<file path="src/rtl/proc_defs.sv">
// Shared processor definitions: opcodes, ALU function codes, instruction field
// layout and the fetch-stage state encoding used by fetch and control.
package proc_defs;

    localparam int DEFAULT_PC_WIDTH = 12;

    localparam logic [4:0] OP_RTYPE = 5'b00000;
    localparam logic [4:0] OP_ADDI  = 5'b00101;
    localparam logic [4:0] OP_SW    = 5'b00111;
    localparam logic [4:0] OP_LW    = 5'b01000;

    typedef enum logic [4:0] {
        FN_ADD = 5'd0,
        FN_SUB = 5'd1,
        FN_AND = 5'd2,
        FN_OR  = 5'd3,
        FN_SLL = 5'd4,
        FN_SRA = 5'd5
    } func_e;

    localparam int OPCODE_LSB = 27;
    localparam int RD_LSB     = 22;
    localparam int RS_LSB     = 17;
    localparam int RT_LSB     = 12;
    localparam int SHAMT_LSB  = 7;
    localparam int FUNC_LSB   = 2;
    localparam int IMM_MSB    = 16;

    typedef enum logic [1:0] {
        FILL = 2'd0,
        RUN  = 2'd1,
        HOLD = 2'd2
    } fetch_state_e;

endpackage

</file>
<file path="src/rtl/fetch_unit_insn_fields.sv">
// Pure combinational instruction slicer: splits a 32-bit word into its register,
// opcode and function fields and sign-extends the 17-bit immediate.
module insn_fields
    import proc_defs::*;
(
    input  logic [31:0] word_i,
    output logic [4:0]  opcode_o,
    output logic [4:0]  rd_o,
    output logic [4:0]  rs_o,
    output logic [4:0]  rt_o,
    output logic [4:0]  shamt_o,
    output logic [4:0]  func_o,
    output logic [31:0] imm_sext_o
);

    assign opcode_o   = word_i[OPCODE_LSB +: 5];
    assign rd_o       = word_i[RD_LSB +: 5];
    assign rs_o       = word_i[RS_LSB +: 5];
    assign rt_o       = word_i[RT_LSB +: 5];
    assign shamt_o    = word_i[SHAMT_LSB +: 5];
    assign func_o     = word_i[FUNC_LSB +: 5];
    assign imm_sext_o = {{15{word_i[IMM_MSB]}}, word_i[IMM_MSB:0]};

    // The two low bits carry no field in this encoding.
    logic [1:0] unusedLo;
    assign unusedLo = word_i[1:0];

endmodule

</file>
<file path="src/rtl/fetch_unit.sv">
// Instruction fetch stage: owns the PC, drives the 1-cycle-latency ROM, registers
// the returned word and handles downstream stall and branch redirect with squash.
module fetch_unit
    import proc_defs::*;
#(
    parameter int                  PC_WIDTH = DEFAULT_PC_WIDTH,
    parameter logic [PC_WIDTH-1:0] RESET_PC = '0
) (
    input  logic                clock,
    input  logic                reset,
    input  logic                stall,
    input  logic                redirect,
    input  logic [PC_WIDTH-1:0] redirect_pc,
    output logic [PC_WIDTH-1:0] imem_addr,
    input  logic [31:0]         imem_q,
    output logic                insn_valid,
    output logic [31:0]         instr,
    output logic [PC_WIDTH-1:0] pc_out,
    output logic [PC_WIDTH-1:0] pc_plus1,
    output logic [4:0]          opcode,
    output logic [4:0]          rd,
    output logic [4:0]          rs,
    output logic [4:0]          rt,
    output logic [4:0]          shamt,
    output logic [4:0]          alu_in,
    output logic [31:0]         imm_sext
);

    logic [PC_WIDTH-1:0] pc_q;
    logic [PC_WIDTH-1:0] pc_d;
    logic [PC_WIDTH-1:0] fa_q;
    logic [PC_WIDTH-1:0] pcout_q;
    logic                fv_q;
    logic [31:0]         instr_q;
    fetch_state_e        state_q;

    always_comb begin
        pc_d = pc_q;
        if (redirect) begin
            pc_d = redirect_pc;
        end else if (!stall) begin
            pc_d = pc_q + 1'b1;
        end
    end

    // While stalled the ROM re-reads the in-flight address, so its word is
    // still on imem_q when the stall releases and no skid buffer is needed.
    assign imem_addr = (stall && !redirect) ? fa_q : pc_q;

    // The decoded-instruction valid bit lives in the state: FILL means empty,
    // RUN and HOLD both mean instr_q holds a real instruction.
    always_ff @(posedge clock or posedge reset) begin
        if (reset) begin
            pc_q    <= RESET_PC;
            fa_q    <= RESET_PC;
            fv_q    <= 1'b0;
            instr_q <= '0;
            pcout_q <= '0;
            state_q <= FILL;
        end else if (redirect) begin
            pc_q    <= pc_d;
            fa_q    <= pc_q;
            fv_q    <= 1'b0;
            state_q <= FILL;
        end else if (!stall) begin
            pc_q    <= pc_d;
            fa_q    <= pc_q;
            fv_q    <= 1'b1;
            instr_q <= imem_q;
            pcout_q <= fa_q;
            state_q <= fv_q ? RUN : FILL;
        end else if (state_q == RUN) begin
            state_q <= HOLD;
        end
    end

    assign insn_valid = (state_q != FILL);
    assign instr      = instr_q;
    assign pc_out     = pcout_q;
    assign pc_plus1   = pcout_q + 1'b1;

    insn_fields u_fields (
        .word_i     (instr_q),
        .opcode_o   (opcode),
        .rd_o       (rd),
        .rs_o       (rs),
        .rt_o       (rt),
        .shamt_o    (shamt),
        .func_o     (alu_in),
        .imm_sext_o (imm_sext)
    );

endmodule

</file>
<file path="config.mk">
export PLATFORM = asap7
export DESIGN_NAME = fetch_unit
export DESIGN_NICKNAME = d
export VERILOG_FILES = /design/src/rtl/proc_defs.sv /design/src/rtl/fetch_unit_insn_fields.sv /design/src/rtl/fetch_unit.sv
export SDC_FILE = /design/constraint.sdc
export NUM_CORES = 1
export LEC_CHECK = 0
export BUFFER_PORTS_ARGS = -buffer_cell BUFx2_ASAP7_75t_R
export CAP_MARGIN = 20
export CORE_MARGIN = 1.2
export CORE_UTILIZATION = 54
export CORNER = BC
export DETAILED_ROUTE_END_ITERATION = 8
export PLACE_DENSITY_LB_ADDON = 0.25
export SETUP_SLACK_MARGIN = 30.0
export SLEW_MARGIN = 30
export SYNTH_ARGS = -nofsm -noshare
export SYNTH_HDL_FRONTEND = slang
export SYNTH_SLANG_ARGS = --single-unit
</file>
<file path="constraint.sdc">
# times in ps, capacitances in fF
create_clock -name clock -period 370 [get_ports clock]
set_input_delay 111 -clock clock [delete_from_list [all_inputs] [get_ports clock]]
set_output_delay 111 -clock clock [all_outputs]
set_load 1 [all_outputs]
</file>
Yosys cells after proc, flatten, opt, wreduce, memory -nomap -nowiden:

Index checks and enable logic that the tools add are counted.

* register bits after elaboration: 71
* bits in latches: 0
* RAM bits: 0
* memory bits (read-only): 0
* output and inout port bits: 131
* memories: 0

* add/subtract/negate cells: 2
* multipliers: 0
* div/mod/pow operators: 0
* order comparisons: 0
* equal/unequal tests: 3
* shifts and indexed selects: 0
* mux-type cells: 12
* bitwise operators: 2
* reductions and logical operators: 4

Operator list (count)
* 12-bit two-way mux: 6
* 12-bit by 1-bit adder with 12-bit output (second input constant): 2
* 2-bit two-way mux: 3
* 1-bit two-way mux: 3
* 3-bit by 1-bit inequality test with 1-bit output (second input constant): 1
* 2-bit by 1-bit equality test with 1-bit output (second input constant): 1
* 2-bit by 1-bit inequality test with 1-bit output (second input constant): 1
* 1-bit NOT: 2
* 2-bit AND reduction: 1
* 2-bit nonzero test: 1
* 1-bit logical AND: 1
* 1-bit zero test: 1

Depth between registers and ports, before layout:

* depth in word-level cells: 4
* gate-level depth with buffers: 6
* depth with buffers taken out: 4

Hierarchy:

From an unflattened synthesis, not the netlist that was laid out.

* cells, all modules: 391
* area total of the unflattened synthesis: 54.310 um2

Modules (own cells, without submodules)
* fetch_unit: instances 1, cells each 329, area each 49.791 um2, seq. area each 26.915 um2
* insn_fields: instances 1, cells each 62, area each 4.520 um2, seq. area each 0.000 um2

Worst setup path after synthesis:

OpenSTA, ideal clock, no wires.

* kind: in2out
* start: in stall
* end: out imem_addr[0]
* arrival time: 191.1 ps
* data required time: 259.0 ps
* setup slack: 67.9 ps
* stages: 4
* path buffers: 2
* cell sequence: BUFx2 -> NAND2x1 -> BUFx2 -> AOI21x1

* longest elaborated chain between the ends: 2

RTL lines
* start, declared: RTL line fetch_unit.sv:11 `input logic stall,`
* 1-bit logical AND: RTL line fetch_unit.sv:48 `assign imem_addr = (stall && !redirect) ? fa_q : pc_q;`
* 12-bit two-way mux: RTL line fetch_unit.sv:48
* end, declared: RTL line fetch_unit.sv:14 `output logic [PC_WIDTH-1:0] imem_addr,`

No other way between the ends.

Final worst setup path:

* start: reg pcout_q[0] (netlist: pc_out[0])
* end: out pc_plus1[11]

* longest elaborated chain between the ends: 1

RTL lines
* start, declared: RTL line fetch_unit.sv:32 `logic [PC_WIDTH-1:0] pcout_q;`
* start signal, assigned: RTL line fetch_unit.sv:70 `pcout_q <= fa_q;`
* 12-bit by 1-bit adder with 12-bit output: RTL line fetch_unit.sv:80 `assign pc_plus1 = pcout_q + 1'b1;`
* end, declared: RTL line fetch_unit.sv:19 `output logic [PC_WIDTH-1:0] pc_plus1,`

No other way between the ends.

==> flow_summary.ini <==
[outcome]
status = finished clean

[global_routing]
grt.total_usage = 0.09279
grt_max_degree = 60
grt_pass1_wl_um = 1829
overflow = 0
grt_pass1_vias = 3883

[hold_path]
hold_depth = 1
worstHoldEndpoint = fv_q
min_from = fv_q
hold_class = reg -> reg

[route]
wire_per_inst_um = 1.826
drt_pass1_iterations = 4
viasPerCell = 6.189
postRouteAntennaNets = 0
vias = 4054
drc_errors = 0
drtIter0Drc = 82
routed_wl_um = 1196

[placed_design]
dpl.hpwl_um = 920.1
numPortBuffers = 178
place_congestion = 0.5489
pre_cts_ws_ps = 42.12
place_area_um2 = 66.97

[layout]
drive_gt1_frac = 0.4837
multiInputGateArea_um2 = 19.16
seqCellArea_um2 = 26.91
fill_cells = 543
nNetsFinal = 626
diodes = 0
design_area_um2 = 69.24
areaGrowthSynthToFinish_pct = 27.49

[yosys]
ys.flop_type = DFFASRHQNx1
synth_most_common_cell = BUFx2
synthSimpleGateAreaFrac = 0.1557
ys_types = 26
synth_xor_area_frac = 0.04188
synth_seq_cells = 71
synthTopCellsByArea = DFFASRHQNx1 50%, BUFx2 11%, OA21x2 8.6%
synth_top_area_frac = 0.4956
synthTopCellsByCount = 83 x BUFx2, 71 x DFFASRHQNx1, 47 x INVx1
synth_comb_area_leader = simple AND/OR/NAND/NOR gates
synthAdderAreaFrac = 0
synthesis.area_um2 = 54.31
yosysTopAreaCell = DFFASRHQNx1
synth-seq-area-share = 0.4956
async_reset_ff_frac = 1.000
ys_warn_count = 1
syn_inst = 391
synth_compound_area_frac = 0.1552
avgSynthCellArea_um2 = 0.1389

[sta]
fmax_mhz = 2932
fin_worst_skew_ps = 4.452
holdWs_ps = 40.55
min_period_over_period = 0.9217
tns_ps = 0
slew_headroom = 0.5213
tightest_slew_ps = 153.2
setup_violations = 0
hold_viol_final = 0
setup_ws_ps = 28.97
drv_slew = 0
fin_crit_ps = 341.0
rsz0062_at_grt = yes

[clock_tree]
cts_tree = done
cts-root-buf = BUFx2
cts.sinks = 71
clockBufferDepth = 2
path_clk_slew_ps = 24
cts_made_buffers = 9
htreeDepth = 3
clk_latency_ps = 47

[flow_run]
drv_cap = 0

[critical_path]
crit_required_ps = 259
worstPathMaxFanout = 4
path_delay_family = simple AND/OR/NAND/NOR gates
criticalPathCategory = reg -> out
crit_slowest_cell = DFFASRHQNx1
endpoint_kind = output port
reg2reg_depth = 4
r2r_slack_ps = 166
cpPeakStageDelay_ps = 46
startpoint_type = register
worst-path-buf-inv = 1
arrival_ps = 230
cp_cell_sequence = OR5x2 > OR4x2 > OR4x1 > XNOR2x1 > BUFx3
r2r-start = pc_q[0]
worstReg2RegEnd = pc_q[10]

[pwr]
p_total_w = 0.0007839
power_density_mw_per_mm2 = 11320
vdd_drop_max_mv = 3.189
power.leakage_nw = 34.58

[floorplan]
core_area_um2 = 96.58
die_x_um = 12.43
fp.dieH_um = 12.43
io_pins = 179
std_cell_rows = 36
initial_utilization = 0.5623
dieArea_um2 = 154.5
[layout make-up]
cell class | count | share of cell area
clock inverter | 1 | 0.001263
clock buffer | 15 | 0.02337
tap | 72 | 0.03032
inverter | 47 | 0.02990
tie | 71 | 0.04485
multi-input combinational | 188 | 0.2767
sequential | 71 | 0.3887
timing repair buffer | 190 | 0.2049
[through the flow]
step           instances  utilization
4_1_cts              654       0.7157
6_report             655       0.7169
3_5_place_dp         633       0.6934
5_1_grt              655       0.7169
3_3_place_gp         633       0.6934
2_1_floorplan        461            -
[cells by family (layout without fill, tap and decap cells)]
family,Yosys count,count (layout)
buffers and inverters,131,253
AND/OR/NAND/NOR,94,94
other,1,71
flip-flops,71,71
AO/OA/AOI/OAI,80,80
XOR/XNOR,14,14
[routing by layer]
| layer | up-vias | wire length [um] | track usage |
|---|---|---|---|
| M7 | - | 0 | 0 |
| M5 | 0 | 84 | 0.04188 |
| M3 | 330 | 563 | 0.1810 |
| M4 | 107 | 159 | 0.04062 |
| M6 | 0 | 0 | 0 |
| M1 | 1500 | - | - |
| M2 | 2117 | 389 | 0.1951 |
[worst max path at each step]
stage / slack [ps] / depth (start not counted) / from / end
after detailed placement: 42 / 6 / redirect / imem_addr[9]
final: 29 / 5 / pc_out[0] / pc_plus1[11]
after global routing: 21 / 5 / pc_out[0] / pc_plus1[11]
after global placement: 44 / 6 / redirect / imem_addr[3]
after floorplan: 68 / 4 / stall / imem_addr[0]
after CTS: 27 / 5 / pc_out[0] / pc_plus1[11]
[report_power, final]
| group | leakage, nW | switching [W] | internal, W | total [W] |
|---|---|---|---|---|
| Combinational | 24.7 | 0.000122 | 0.000147 | 0.000269 |
| Sequential | 8.55 | 0.0000254 | 0.000290 | 0.000315 |
| Clock | 1.30 | 0.0000981 | 0.000101 | 0.000199 |
[flip-flops by register name, indices dropped and copies added, names as in the netlist]
signal,flops
fa_q,12
fv_q,1
instr,32
pc_out,12
state_q,2
pc_q,12
[cells in the final DEF, fill, tap and decap left out]
cell type / count
OR4x2: 1
BUFx12: 2
AND2x2: 10
XNOR2x1: 2
BUFx2: 186
BUFx6f: 2
BUFx8: 2
XNOR2x2: 5
AOI21x1: 13
AO21x1: 12
OR2x4: 1
BUFx3: 13
OR3x4: 1
NAND2x1: 15
INVx1: 46
AO31x2: 1
OR5x2: 1
OAI21x1: 7
NOR2x1: 2
OR3x1: 42
XOR2x2: 7
OR3x2: 1
OA21x2: 46
AND3x1: 16
INVx2: 1
OA211x2: 1
OR5x1: 1
INVx4: 1
TIEHIx1: 71
DFFASRHQNx1: 71
OR4x1: 3
[what timing repair did]
action / CTS / global route
endpoints found under the setup margin: 3 / 3
setup buffers: 5 / 1
pin swaps: 4 / 4
gates resized for setup: 1 / 2
hold endpoints to repair: 0 / 0
hold buffers: 0 / 0
Power figures use the tool's default switching activity.
